[src/rtl/load_extend_ctrl_pkg.sv]
// Shared definitions for the sub-word load sequencer: load-type codes,
// FSM state enum, wait-counter width and request legality helpers.
// Optional feature macro: LOAD_SIGNED_EN (makes LB/LH legal).
package load_pkg;

  localparam logic [2:0] LB  = 3'b000;
  localparam logic [2:0] LH  = 3'b001;
  localparam logic [2:0] LW  = 3'b010;
  localparam logic [2:0] LBU = 3'b100;
  localparam logic [2:0] LHU = 3'b101;

  localparam int CNT_W = 8;

  typedef enum logic [1:0] {
    IDLE = 2'd0,
    MEM  = 2'd1,
    RESP = 2'd2
  } state_t;

  // True when the load type code is implemented in this build.
  function automatic logic type_legal(input logic [2:0] ltype);
    logic ok;
    ok = (ltype == LW) || (ltype == LBU) || (ltype == LHU);
`ifdef LOAD_SIGNED_EN
    ok = ok || (ltype == LB) || (ltype == LH);
`endif
    return ok;
  endfunction

  // Halfwords need an even address, words a 4-byte aligned address.
  function automatic logic misaligned(input logic [2:0] ltype, input logic [1:0] lane);
    logic bad;
    bad = 1'b0;
    if ((ltype == LH) || (ltype == LHU)) bad = lane[0];
    if (ltype == LW) bad = (lane != 2'b00);
    return bad;
  endfunction

endpackage

[src/rtl/load_extend_ctrl_if.sv]
// Bundle of the request, data-memory and response channels of the load
// sequencer. slave is the controller's view, master the environment's.
interface load_extend_ctrl_if;

  logic        req_valid;
  logic        req_ready;
  logic [31:0] req_addr;
  logic [2:0]  req_type;

  logic        mem_rd_en;
  logic [31:0] mem_addr;
  logic        mem_ack;
  logic [31:0] mem_rdata;

  logic        rsp_valid;
  logic        rsp_ready;
  logic [31:0] rsp_data;
  logic        rsp_err;

  modport slave (
    input  req_valid, req_addr, req_type, mem_ack, mem_rdata, rsp_ready,
    output req_ready, mem_rd_en, mem_addr, rsp_valid, rsp_data, rsp_err
  );

  modport master (
    output req_valid, req_addr, req_type, mem_ack, mem_rdata, rsp_ready,
    input  req_ready, mem_rd_en, mem_addr, rsp_valid, rsp_data, rsp_err
  );

endinterface

[src/rtl/load_extend_ctrl_lane_extend.sv]
// Combinational lane select and zero/sign extension of a little-endian
// read word. Sign-extending types exist only when LOAD_SIGNED_EN is defined.
module lane_extend
  import load_pkg::*;
(
  input  logic [31:0] rdata,
  input  logic [1:0]  lane,
  input  logic [2:0]  ltype,
  output logic [31:0] ext
);

  logic [7:0]  byte_sel;
  logic [15:0] half_sel;

  // Pick the addressed byte and halfword lanes.
  always_comb begin
    byte_sel = rdata[7:0];
    case (lane)
      2'd0: byte_sel = rdata[7:0];
      2'd1: byte_sel = rdata[15:8];
      2'd2: byte_sel = rdata[23:16];
      2'd3: byte_sel = rdata[31:24];
      default: byte_sel = rdata[7:0];
    endcase
    half_sel = lane[1] ? rdata[31:16] : rdata[15:0];
  end

  // Widen the selected lane according to the load type.
  always_comb begin
    ext = '0;
    case (ltype)
      LBU: ext = {24'd0, byte_sel};
      LHU: ext = {16'd0, half_sel};
      LW:  ext = rdata;
`ifdef LOAD_SIGNED_EN
      LB:  ext = {{24{byte_sel[7]}}, byte_sel};
      LH:  ext = {{16{half_sel[15]}}, half_sel};
`endif
      default: ext = '0;
    endcase
  end

endmodule

[src/rtl/load_extend_ctrl.sv]
// Sub-word load sequencer: accepts a load request, performs one aligned
// read on the data memory port with a wait timeout, extends the addressed
// lane and returns it on a valid/ready response channel.
// Optional feature macro: LOAD_SIGNED_EN (signed LB/LH loads).
//
// state | meaning
// IDLE  | ready for a request; checks legality and alignment on accept
// MEM   | read request held on the memory port, waiting for mem_ack
// RESP  | response held on rsp_* until the consumer takes it
module load_extend_ctrl
  import load_pkg::*;
#(
  parameter int TIMEOUT_CYCLES = 255
) (
  input logic clk,
  input logic rst_n,
  load_extend_ctrl_if.slave bus
);

  state_t           state_q, state_d;
  logic [2:0]       type_q, type_d;
  logic [1:0]       lane_q, lane_d;
  logic [31:0]      addr_q, addr_d;
  logic [CNT_W-1:0] cnt_q, cnt_d;
  logic             rd_en_q, rd_en_d;
  logic             rsp_valid_q, rsp_valid_d;
  logic [31:0]      data_q, data_d;
  logic             err_q, err_d;
  logic [31:0]      ext_val;

  lane_extend u_lane_extend (
    .rdata (bus.mem_rdata),
    .lane  (lane_q),
    .ltype (type_q),
    .ext   (ext_val)
  );

  // Next-state and next-output computation; every register holds by default.
  always_comb begin
    state_d     = state_q;
    type_d      = type_q;
    lane_d      = lane_q;
    addr_d      = addr_q;
    cnt_d       = cnt_q;
    rd_en_d     = rd_en_q;
    rsp_valid_d = rsp_valid_q;
    data_d      = data_q;
    err_d       = err_q;
    case (state_q)
      IDLE: begin
        if (bus.req_valid) begin
          type_d = bus.req_type;
          lane_d = bus.req_addr[1:0];
          addr_d = {bus.req_addr[31:2], 2'b00};
          if (!type_legal(bus.req_type) || misaligned(bus.req_type, bus.req_addr[1:0])) begin
            state_d     = RESP;
            rsp_valid_d = 1'b1;
            data_d      = '0;
            err_d       = 1'b1;
          end else begin
            state_d = MEM;
            rd_en_d = 1'b1;
            cnt_d   = '0;
          end
        end
      end
      MEM: begin
        // An ack on the final wait cycle still delivers data.
        if (bus.mem_ack) begin
          state_d     = RESP;
          rd_en_d     = 1'b0;
          rsp_valid_d = 1'b1;
          data_d      = ext_val;
          err_d       = 1'b0;
        end else if (cnt_q == CNT_W'(TIMEOUT_CYCLES - 1)) begin
          state_d     = RESP;
          rd_en_d     = 1'b0;
          rsp_valid_d = 1'b1;
          data_d      = '0;
          err_d       = 1'b1;
        end else begin
          cnt_d = cnt_q + 1'b1;
        end
      end
      RESP: begin
        if (bus.rsp_ready) begin
          state_d     = IDLE;
          rsp_valid_d = 1'b0;
        end
      end
      default: begin
        state_d     = IDLE;
        rd_en_d     = 1'b0;
        rsp_valid_d = 1'b0;
      end
    endcase
  end

  // State and output registers with synchronous active-low reset.
  always_ff @(posedge clk) begin
    if (!rst_n) begin
      state_q     <= IDLE;
      type_q      <= '0;
      lane_q      <= '0;
      addr_q      <= '0;
      cnt_q       <= '0;
      rd_en_q     <= 1'b0;
      rsp_valid_q <= 1'b0;
      data_q      <= '0;
      err_q       <= 1'b0;
    end else begin
      state_q     <= state_d;
      type_q      <= type_d;
      lane_q      <= lane_d;
      addr_q      <= addr_d;
      cnt_q       <= cnt_d;
      rd_en_q     <= rd_en_d;
      rsp_valid_q <= rsp_valid_d;
      data_q      <= data_d;
      err_q       <= err_d;
    end
  end

  assign bus.req_ready = (state_q == IDLE);
  assign bus.mem_rd_en = rd_en_q;
  assign bus.mem_addr  = addr_q;
  assign bus.rsp_valid = rsp_valid_q;
  assign bus.rsp_data  = data_q;
  assign bus.rsp_err   = err_q;

endmodule
[src/flat_wrapper.sv]
// flat-port wrapper written by rule: the top's interface ports become plain ports
module load_extend_ctrl_flat import load_pkg::*;
#(
  parameter int TIMEOUT_CYCLES = 255
)
  (clk, rst_n, bus_req_valid, bus_req_addr, bus_req_type, bus_mem_ack, bus_mem_rdata, bus_rsp_ready, bus_req_ready, bus_mem_rd_en, bus_mem_addr, bus_rsp_valid, bus_rsp_data, bus_rsp_err);
  load_extend_ctrl_if bus_i ();
  input logic clk;
  input logic rst_n;
  input wire logic [$bits(bus_i.req_valid)-1:0] bus_req_valid;
  input wire logic [$bits(bus_i.req_addr)-1:0] bus_req_addr;
  input wire logic [$bits(bus_i.req_type)-1:0] bus_req_type;
  input wire logic [$bits(bus_i.mem_ack)-1:0] bus_mem_ack;
  input wire logic [$bits(bus_i.mem_rdata)-1:0] bus_mem_rdata;
  input wire logic [$bits(bus_i.rsp_ready)-1:0] bus_rsp_ready;
  output wire logic [$bits(bus_i.req_ready)-1:0] bus_req_ready;
  output wire logic [$bits(bus_i.mem_rd_en)-1:0] bus_mem_rd_en;
  output wire logic [$bits(bus_i.mem_addr)-1:0] bus_mem_addr;
  output wire logic [$bits(bus_i.rsp_valid)-1:0] bus_rsp_valid;
  output wire logic [$bits(bus_i.rsp_data)-1:0] bus_rsp_data;
  output wire logic [$bits(bus_i.rsp_err)-1:0] bus_rsp_err;
  assign bus_i.req_valid = bus_req_valid;
  assign bus_i.req_addr = bus_req_addr;
  assign bus_i.req_type = bus_req_type;
  assign bus_i.mem_ack = bus_mem_ack;
  assign bus_i.mem_rdata = bus_mem_rdata;
  assign bus_i.rsp_ready = bus_rsp_ready;
  assign bus_req_ready = bus_i.req_ready;
  assign bus_mem_rd_en = bus_i.mem_rd_en;
  assign bus_mem_addr = bus_i.mem_addr;
  assign bus_rsp_valid = bus_i.rsp_valid;
  assign bus_rsp_data = bus_i.rsp_data;
  assign bus_rsp_err = bus_i.rsp_err;
  load_extend_ctrl #(.TIMEOUT_CYCLES(TIMEOUT_CYCLES)) u_core (.clk(clk), .rst_n(rst_n), .bus(bus_i));
endmodule
[config.mk]
export PLATFORM = asap7
export DESIGN_NAME = load_extend_ctrl_flat
export DESIGN_NICKNAME = d
export VERILOG_FILES = /design/src/rtl/load_extend_ctrl_pkg.sv /design/src/rtl/load_extend_ctrl_if.sv /design/src/rtl/load_extend_ctrl_lane_extend.sv /design/src/rtl/load_extend_ctrl.sv /design/src/flat_wrapper.sv
export SDC_FILE = /design/constraint.sdc
export NUM_CORES = 1
export LEC_CHECK = 0
export BUFFER_PORTS_ARGS = -buffer_cell BUFx3_ASAP7_75t_R
export CORE_ASPECT_RATIO = 0.6
export CORE_MARGIN = 2
export CORE_UTILIZATION = 50
export CORNER = TC
export CTS_CLUSTER_SIZE = 8
export DETAILED_ROUTE_END_ITERATION = 16
export PLACE_DENSITY_LB_ADDON = 0.25
export SYNTH_ARGS = -nofsm -noshare
export SYNTH_HDL_FRONTEND = slang
export SYNTH_HIERARCHICAL = 1
export SYNTH_MINIMUM_KEEP_SIZE = 0
export SYNTH_SLANG_ARGS = --single-unit
[constraint.sdc]
# times in ps, capacitances in fF
create_clock -name clk -period 820 [get_ports clk]
set_input_delay 82 -clock clk [delete_from_list [all_inputs] [get_ports clk]]
set_output_delay 82 -clock clk [all_outputs]
set_load 3 [all_outputs]
After elaboration in Yosys (flattened, before gate mapping)
Cells that the tools add are included.
W data, S select, Z words.
{"block": "totals", "reg_bits": 80, "inputBits": 72, "out_inout_bits": 68, "wordCells": 82}
{"block": "classes", "n_addsub": 1, "n_eq_ne": 20, "n_mux": 36, "bitwise_logic": 1, "n_reduce_logical": 15}
{"op": "$mux W32", "n": 4}
{"op": "$pmux W32 S3", "n": 1}
{"op": "$pmux W32 S2", "n": 1}
{"op": "$mux W8", "n": 4}
{"op": "$pmux W8 S4", "n": 1}
{"op": "$mux W16", "n": 1}
{"op": "$pmux W8 S2", "n": 1}
{"op": "$mux W1", "n": 14}
{"op": "$eq A3 B3 Y1 const B", "n": 4}
{"op": "$reduce_and A4 Y1", "n": 3}
{"op": "$mux W2", "n": 5}
{"op": "$ne A2 B2 Y1 const B", "n": 5}
{"op": "$add A8 B1 Y8 const B", "n": 1}
{"op": "$eq A8 B8 Y1 const B", "n": 1}
{"op": "$eq A2 B2 Y1 const B", "n": 3}
{"op": "$eq A3 B2 Y1 const B", "n": 2}
{"op": "$pmux W1 S3", "n": 2}
{"op": "$pmux W2 S3", "n": 1}
{"op": "$reduce_and A5 Y1", "n": 1}
{"op": "$eq A2 B1 Y1 const B", "n": 2}
{"op": "$logic_not A2 Y1", "n": 2}
{"op": "$logic_or A1 B1 Y1", "n": 4}
{"op": "$reduce_bool A2 Y1", "n": 2}
{"op": "$eq A3 B1 Y1 const B", "n": 1}
{"op": "other kinds (7)", "n": 7}

Logic depth before layout (Yosys ltp)
Gate-level depths: netlist of the first run.
{"block": "logic_depth", "word_depth": 10, "mapped_depth": 7, "ltp_nobuf": 5}

Hierarchy
The synthesis of the first run kept the hierarchy.
{"mod": "load_extend_ctrl", "instances": 1, "cells_each": 358, "area_per_inst_um2": 47.560, "seq_area_each_um2": 23.328}
{"mod": "lane_extend", "instances": 1, "cells_each": 79, "area_per_inst_um2": 7.902, "seq_area_each_um2": 0.000}

Worst setup path after synthesis of the first run
Ideal clock, no wire load.
{"block": "synth_path", "path_kind": "input-to-reg", "from": "in bus_req_type[1]", "to": "reg u_core.data_q[10], in the netlist u_core/bus.rsp_data[10]", "setup_time_ps": 20.3, "arrival_time_ps": 253.6, "required_time_ps": 799.7, "slack_ps": 546.1, "stages": 6, "path_buffers": 1, "cell_sequence": "INVx1 > OR5x1 > AND3x1 > OAI21x1 > BUFx6f > AO32x2"}
{"block": "synth_between", "elab_chain_len": 9, "word_cells_on_any_way": 15, "classes_between": "eq/ne: 5; mux: 4; reduce/logical: 6"}
{"element": "from (decl)", "line": "flat_wrapper.sv:12", "rtl": "input wire logic [$bits(bus_i.req_type)-1:0] bus_req_type;"}
{"element": "$eq A3 B1 Y1 or $eq A3 B3 Y1 (tied branches)", "line": "load_extend_ctrl_pkg.sv:34, load_extend_ctrl_pkg.sv:23"}
{"element": "$logic_or A1 B1 Y1", "line": "load_extend_ctrl_pkg.sv:34", "rtl": "if ((ltype == LH) || (ltype == LHU)) bad = lane[0];"}
{"element": "$mux W1", "line": "load_extend_ctrl_pkg.sv:34"}
{"element": "$mux W1", "line": "load_extend_ctrl_pkg.sv:35", "rtl": "if (ltype == LW) bad = (lane != 2'b00);"}
{"element": "$mux W1", "line": "load_extend_ctrl.sv:51", "rtl": "if (bus.req_valid) begin"}
{"element": "$mux W1", "line": "load_extend_ctrl.sv:49", "rtl": "case (state_q)"}
{"element": "$logic_or A1 B1 Y1 (*)", "line": "load_extend_ctrl.sv:55", "rtl": "if (!type_legal(bus.req_type) || misaligned(bus.req_type, bus.req_addr[1:0])) begin"}
{"element": "$ne A2 B1 Y1 (no source line) (*)"}
{"element": "$reduce_and A4 Y1 (no source line) (*)"}
{"element": "to (signal assigned)", "line": "load_extend_ctrl.sv:119", "rtl": "data_q <= data_d;"}
{"element": "to (decl)", "line": "load_extend_ctrl.sv:27", "rtl": "logic [31:0] data_q, data_d;"}
Every way passes the cells marked *; elsewhere a longest branch is shown, timed or not. The select of a mux whose other input is x is not followed.
A chain may end at the register's enable or synchronous reset.

Worst setup path in the final report of the first run
{"block": "layout_path", "from": "reg u_core.state_q[0]", "to": "reg u_core.addr_q[29], in the netlist u_core/bus.mem_addr[29]"}
{"block": "layout_between", "elab_chain_len": 2}
{"element": "from (decl)", "line": "load_extend_ctrl.sv:20", "rtl": "state_t state_q, state_d;"}
{"element": "from (signal assigned)", "line": "load_extend_ctrl.sv:112", "rtl": "state_q <= state_d;"}
{"element": "$logic_not A2 Y1", "line": "load_extend_ctrl.sv:49"}
{"element": "$reduce_and A2 Y1 (no source line)"}
{"element": "to (signal assigned)", "line": "load_extend_ctrl.sv:115", "rtl": "addr_q <= addr_d;"}
{"element": "to (decl)", "line": "load_extend_ctrl.sv:23", "rtl": "logic [31:0] addr_q, addr_d;"}
No other way between the ends.

==> summary.md, run 1 <==
| Metric | Value |
|---|---|
| Hold Path Class | `in -> reg` |
| Fin crit share | `0.461` |
| Vias | `4547` |
| Worst path slowest cell | `NAND2x1` |
| Cts repair resizes | `0` |
| Hold-fix buffers, CTS | `0` |
| Startpoint types | `flip-flop` |
| R2R cell count | `3` |
| GP Congestion | `between 0.5 and 0.6` |
| Req. time, crit path | `between 800 and 900 ps` |
| CP Class | `reg -> reg` |
| Largest net degree at the start of global routing | `80` |
| Post-synthesis async set-or-reset flop share | `0` |
| Syn Inst Count | `around 440` |
| Fillcell total | `528` |
| TritonCTS Sinks | `80` |
| Count of final setup violators | `0` |
| Yosys top cell by area | `DFFHQNx1` |
| Clk slew on worst S/H paths | `about 23 ps` |
| Core Box Area | `106 um2` |
| Post-synth top flop | `DFFHQNx1` |
| Share of layout cells above drive strength 1 | `0.478` |
| Worst-path cell chain | `AND2x2 > NAND2x1 > OA211x2` |
| Drt total wl | `between 1 and 1.5 mm` |
| Router iterations before antenna repair | `4` |
| RSZ-0062 raised after global routing | `no` |
| Ant diodes | `0` |
| First-pass GRT wire length | `2.19 mm` |
| Pwr dens | `roughly 4100 nW/um2` |
| R2R Setup Slk | `442 ps` |
| Cell area after synthesis | `55.5 um2` |
| Worst skew pair latency | `64 ps` |
| Area Overhead vs Synth | `23.4%` |
| Yosys warns | `34` |
| Initial Utilization | `0.525` |
| Maxcap violations | `0` |
| Row count | `29` |
| TritonCTS clock tree | `done` |
| Die area | `214 um2` |
| Origin of the critical flop-to-flop path | `u_core/state_q[0]$_SDFFE_PN0P_` |
| Syn Area/Cell | `~0.13 um2` |
| Total GRT Usage | `0.0798` |
| I/O Pins | `140` |
| Worst endpoint data arrival time | `429 ps` |
| CP startpoint | `u_core/state_q[0]$_SDFFE_PN0P_` |
| Fmax | `2650 MHz` |
| Critical R2R Capture | `u_core/bus.mem_addr[29]$_SDFFE_PN0P_` |
| Clock Root Buffer | `BUFx4` |
| Final ANT Viol Nets | `0` |
| Starting DRT DRC Count | `226` |
| Minimum clock period | `378 ps` |
| Postcts setup bufs | `0` |
| Least-Margin Pin Slew | `230 ps` |
| HPWL after DPL | `1.10 mm` |
| Maximum vdd drop | `between 1 and 1.5 mV` |
| Relative slew slack | `0.280` |
| Status | `complete, no violations` |
| Slew Viols, Final | `0` |
| CTS H-Tree Depth | `3` |
| Drt wl/cell | `2.38 um` |
| Crit path to | `u_core/bus.mem_addr[29]$_SDFFE_PN0P_` |
| Remaining routing DRC violations | `0` |
| Post-Place Setup Slack | `447 ps` |
| Via count of the first global-routing pass | `4152` |
| Cts bufs inserted | `9` |
| Critical path peak fanout | `38` |
| Die W | `17.6 um` |
| Synth cell types | `37` |
| Die Ht | `12.2 um` |
| Clock Path Buffers | `2` |
| Net count, final | `between 600 and 700` |
| CP Capture Type | `flip-flop` |
| GRT overflow | `0` |
| Clk_skew | `4.24 ps` |
| Leak | `66.8 nW` |
| Setup ws final | `442 ps` |
| Final Hold Fails | `0` |
| Share of the synthesized area in the top cell type | `0.421` |
| Port Buffer Count | `137` |
| Top cells by area, synth | `DFFHQNx1 42%, OA211x2 9.7%, AO21x1 8.7%` |
| Vias/cell | `about 7.4` |
| Post-synthesis sequential area ratio | `0.421` |
| Final setup TNS | `0 ps` |
| Max incr delay on CP | `136 ps` |
| #FFs+latches synth | `80` |
## placed cells by master, fill, tap and decap left out, drive strengths merged
| master | synthesis | layout |
|---|---|---|
| AND2 | 39 | 39 |
| AND3 | 5 | 5 |
| AND4 | 1 | 1 |
| AND5 | 2 | 2 |
| AO21 | 55 | 55 |
| AO22 | 8 | 8 |
| AO222 | 8 | 8 |
| AO32 | 32 | 32 |
| AOI21 | 1 | 1 |
| AOI211 | 1 | 1 |
| AOI221 | 1 | 1 |
| BUF | 34 | 151 |
| DFFHQN | 80 | 80 |
| INV | 86 | 88 |
| NAND2 | 6 | 6 |
| NAND3 | 1 | 1 |
| NOR2 | 6 | 6 |
| NOR3 | 1 | 1 |
| OA21 | 1 | 1 |
| OA211 | 46 | 46 |
| OA22 | 1 | 1 |
| OA31 | 1 | 1 |
| OAI21 | 7 | 7 |
| OR2 | 3 | 3 |
| OR3 | 6 | 6 |
| OR4 | 3 | 3 |
| OR5 | 1 | 1 |
| TIELO | 1 | 2 |
## routing by layer
layer	track usage	wire [um]	vias to the layer above
M1	-	-	1760
M2	0.185	555	2318
M3	0.127	581	367
M4	0.0401	196	100
M5	0.0445	129	2
M6	0	0	0
M7	0	0	-
## stage by stage
stage          power, mW  hold slack [ps]  cells   util  instance area (um2)
2_1_floorplan      0.176             55.6    438      -                 55.5
3_3_place_gp       0.192             58.6    599  0.626                 66.2
3_5_place_dp       0.192             57.8    599  0.626                 66.2
4_1_cts            0.279             40.5    615  0.647                 68.4
5_1_grt            0.286             39.0    615  0.647                 68.4
6_report           0.279             42.8    615  0.647                 68.4
## cell usage after synthesis (2+ instances only)
library cell and count:
INVx1 84, AO21x1 55, BUFx2 25, NAND2x1 6
OR4x1 2, OAI21x1 7, NOR2x1 6, AO222x2 8
AO32x2 10, OR2x2 2, DFFHQNx1 80, AND2x2 38
AO22x1 8, BUFx3 3, OA211x2 46, BUFx6f 6
AND3x1 5, AO32x1 22, OR3x1 6
## how the worst min path moves through the flow
stage | startpoint | end | slack (ps) | cells after the start
6_report | bus_mem_ack | u_core/bus.rsp_err$_SDFFE_PN0P_ | 43 | 2
3_3_place_gp | u_core/bus.rsp_err$_SDFFE_PN0P_ | u_core/bus.rsp_err$_SDFFE_PN0P_ | 59 | 1
4_1_cts | bus_mem_ack | u_core/bus.rsp_err$_SDFFE_PN0P_ | 41 | 2
2_1_floorplan | u_core/bus.rsp_err$_SDFFE_PN0P_ | u_core/bus.rsp_err$_SDFFE_PN0P_ | 56 | 1
5_1_grt | bus_mem_ack | u_core/bus.rsp_err$_SDFFE_PN0P_ | 39 | 2
3_5_place_dp | u_core/bus.rsp_err$_SDFFE_PN0P_ | u_core/bus.rsp_err$_SDFFE_PN0P_ | 58 | 1
## sequential cells by signal, summed over array words and instances, names as in the netlist, 2 cells and up
name / count
u_core/bus.mem_addr: 30
u_core/lane_q: 2
u_core/cnt_q: 8
u_core/bus.rsp_data: 32
u_core/state_q: 2
u_core/type_q: 3
## power breakdown
group	switching [mW]	leakage [nW]	internal [mW]	total (mW)
sequential	0.00213	17.8	0.123	0.125
clock	0.0420	2.94	0.0489	0.0909
combinational	0.0313	46.0	0.0315	0.0629
total	0.0755	66.8	0.203	0.279
## logic make-up after synthesis
kind of cell           synth area share
AOI/OAI and AO/OA                 0.330
DFF                               0.421
and+or+nand+nor                   0.127
other                          0.000789
buffers and inverters             0.122
## area by class of cell
type / count / area (um2) / area share
clock buffers: 14 / 2.01 / 0.0294
multi-input cells: 236 / 25.3 / 0.370
well taps: 58 / 1.69 / 0.0247
clock inverters: 2 / 0.190 / 0.00277
tie cells: 2 / 0.0875 / 0.00128
repair buffers: 137 / 12.0 / 0.175
flip-flops and latches: 80 / 23.3 / 0.341
inverters: 86 / 3.81 / 0.0556
## worst max-delay path: cells and delay by family, from the launching register on
kind	cells	cell delay, ps
compound gates	1	57
flops	1	80
simple gates	2	210
Power figures use the tool's default switching activity.
==> run 2: changes to the inputs <==
- clock period: 820 -> 370 ps (I/O delays scaled with it)
==> run 2 against run 1 <==
Against the previous run: routed wire length up 1.6%; core utilization up 1.7 points; clock power grew 75%; sequential share of layout area decreased by 0.87 points; total power up 110%.
==> summary.md, run 2 (same netlist as run 1, synthesis figures left out) <==
| Metric | Value |
|---|---|
| Status | `complete, no violations` |
| Setup ws final | `approximately 43 ps` |
| Share of layout cells above drive strength 1 | `0.504` |
| Drt wl/cell | `approximately 2.3 um` |
| TritonCTS clock tree | `done` |
| GRT M4 Usage | `0.0375` |
| Drt total wl | `around 1.5 mm` |
| Vias | `approximately 4700` |
| Req. time, crit path | `428 ps` |
| Finished Cell Area | `70.2 um2` |
| Critical path peak fanout | `33` |
| Most frequent cells in the layout | `142 x BUFx3, 84 x INVx1, 80 x DFFHQNx1, 55 x AO21x1, 46 x OA211x2` |
| Placed cell area | `around 67 um2` |
| CTS H-Tree Depth | `3` |
| Die Ht | `~12 um` |
| Final setup TNS | `0 ps` |
| CP startpoint | `u_core/state_q[1]$_SDFFE_PN0P_` |
| Critical R2R Capture | `u_core/bus.rsp_data[9]$_SDFFE_PN0P_` |
| Pwr dens | `8290 nW/um2` |
| Hold Path Class | `in -> reg` |
| Hold Path Depth | `2` |
| Row count | `29` |
| Slew Viols, Final | `0` |
| Vias/cell | `7.28` |
| Worst path slowest cell | `DFFHQNx1` |
| Initial Utilization | `0.525` |
| Least-Margin Pin Slew | `~210 ps` |
| Router iterations before antenna repair | `4` |
| Largest net degree at the start of global routing | `52` |
| Fin crit share | `0.883` |
| Ant diodes | `0` |
| GRT busiest layer | `M2` |
| Area Overhead vs Synth | `26.6%` |
| R2R Setup Slk | `43 ps` |
| CP Capture Type | `flip-flop` |
| Die area | `around 210 um2` |
| Power, Total | `between 500 and 600 uW` |
| Max incr delay on CP | `79 ps` |
| Largest register FFs | `32` |
| Core Box Area | `106 um2` |
| Port Buffer Count | `around 140` |
| Count of final setup violators | `0` |
| Leak | `68.3 nW` |
| Most common cell after layout, fill and taps aside | `BUFx3` |
| Hold Path Sink | `u_core/bus.mem_addr[28]$_SDFFE_PN0P_` |
| Relative slew slack | `0.345` |
| TritonCTS Sinks | `80` |
| Postcts setup bufs | `0` |
| Worst skew pair latency | `63 ps` |
| I/O Pins | `140` |
| Maximum vdd drop | `2.53 mV` |
| GR Layer Usage M2 | `0.190` |
| Worst-path cell chain | `INVx3 > OR3x1 > OA22x2 > OAI21x1 > AO32x2` |
| Clk_skew | `3.67 ps` |
| Cts bufs inserted | `9` |
| Net count, final | `around 660` |
| Die W | `~18 um` |
| Remaining routing DRC violations | `0` |
| R2R cell count | `5` |
| Worst hold start | `bus_req_addr[28]` |
| Multi-input logic area | `25.3 um2` |
| Fmax | `3060 MHz` |
| First-pass GRT wire length | `roughly 2.2 mm` |
| Origin of the critical flop-to-flop path | `u_core/state_q[1]$_SDFFE_PN0P_` |
| Final ANT Viol Nets | `0` |
| Final Core Density | `0.664` |
| Worst endpoint data arrival time | `385 ps` |
| Final Hold Fails | `0` |
| Clock Path Buffers | `2` |
| Reg area | `23.3 um2` |
| GRT overflow | `0` |
| Startpoint types | `flip-flop` |
| CP Class | `reg -> reg` |
| Clock Root Buffer | `BUFx4` |
| HPWL after DPL | `1.12 mm` |
| Via count of the first global-routing pass | `4194` |
| GP Congestion | `0.593` |
| Total GRT Usage | `0.0803` |
| Maxcap violations | `0` |
| Minimum clock period | `327 ps` |
| Post-Place Setup Slack | `54.1 ps` |
| Clk slew on worst S/H paths | `23 ps` |
| Cts repair resizes | `0` |
| Starting DRT DRC Count | `about 230` |
| RSZ-0062 raised after global routing | `no` |
| M3 GRT Util | `0.134` |
| Fillcell total | `535` |
run 2: cell count changes in the layout (fill, tap and decap cells not counted):
cell	delta
BUFx10	+2
BUFx24	-2
BUFx3	+5
BUFx2	+24
BUFx4f	+1
INVx6	-1
INVx3	+1
run 2: how the worst max path moves through the flow:
| stage | endpoint | slack [ps] | depth (start not counted) |
|---|---|---|---|
| after global placement | u_core/bus.rsp_data[11]$_SDFFE_PN0P_ | 59 | 5 |
| after floorplan | u_core/bus.rsp_data[10]$_SDFFE_PN0P_ | 101 | 6 |
| after global routing | u_core/bus.rsp_data[11]$_SDFFE_PN0P_ | 37 | 5 |
| after CTS | u_core/bus.rsp_data[11]$_SDFFE_PN0P_ | 51 | 5 |
| final | u_core/bus.rsp_data[9]$_SDFFE_PN0P_ | 43 | 5 |
| after detailed placement | u_core/bus.rsp_data[11]$_SDFFE_PN0P_ | 54 | 5 |
run 2: through the flow:
stage	instances	hold WS [ps]
after global routing	645	0.131
final	645	3.26
after floorplan	438	40.8
after global placement	604	58.5
after detailed placement	604	58.3
after CTS	619	0.320
run 2: worst max-delay path, delay by kind of cell (launching register included):
family / cells / cell delay [ps]
AOI/OAI and AO/OA: 3 / 178
buffers and inverters: 1 / 25
DFF: 1 / 79
and+or+nand+nor: 1 / 32
run 2: cell type report:
type,instances,share of cell area
timing repair buffer,169,0.205
clock buffer,12,0.0206
inverter,86,0.0542
multi-input combinational,236,0.361
tie,2,0.00125
sequential,80,0.332
clock inverter,2,0.00208
tap,58,0.0241
run 2: repair_timing:
| action | 4_1_cts | 5_1_grt |
|---|---|---|
| hold buffers | 1 | 26 |
| endpoints found under the hold margin | 1 | 26 |
| setup endpoints to repair | 0 | 0 |
run 2: power by group:
part           total (mW)  switching, mW  leakage, nW  internal (mW)
logic               0.147         0.0723         48.5         0.0744
registers           0.277        0.00487         17.8          0.272
clock network       0.159         0.0851         1.98         0.0735
run 2: routing by layer:
| metal | vias up | wire [um] |
|---|---|---|
| M7 | - | 0 |
| M5 | 0 | 105 |
| M4 | 97 | 200 |
| M3 | 367 | 606 |
| M2 | 2407 | 573 |
| M1 | 1822 | - |
| M6 | 0 | 0 |
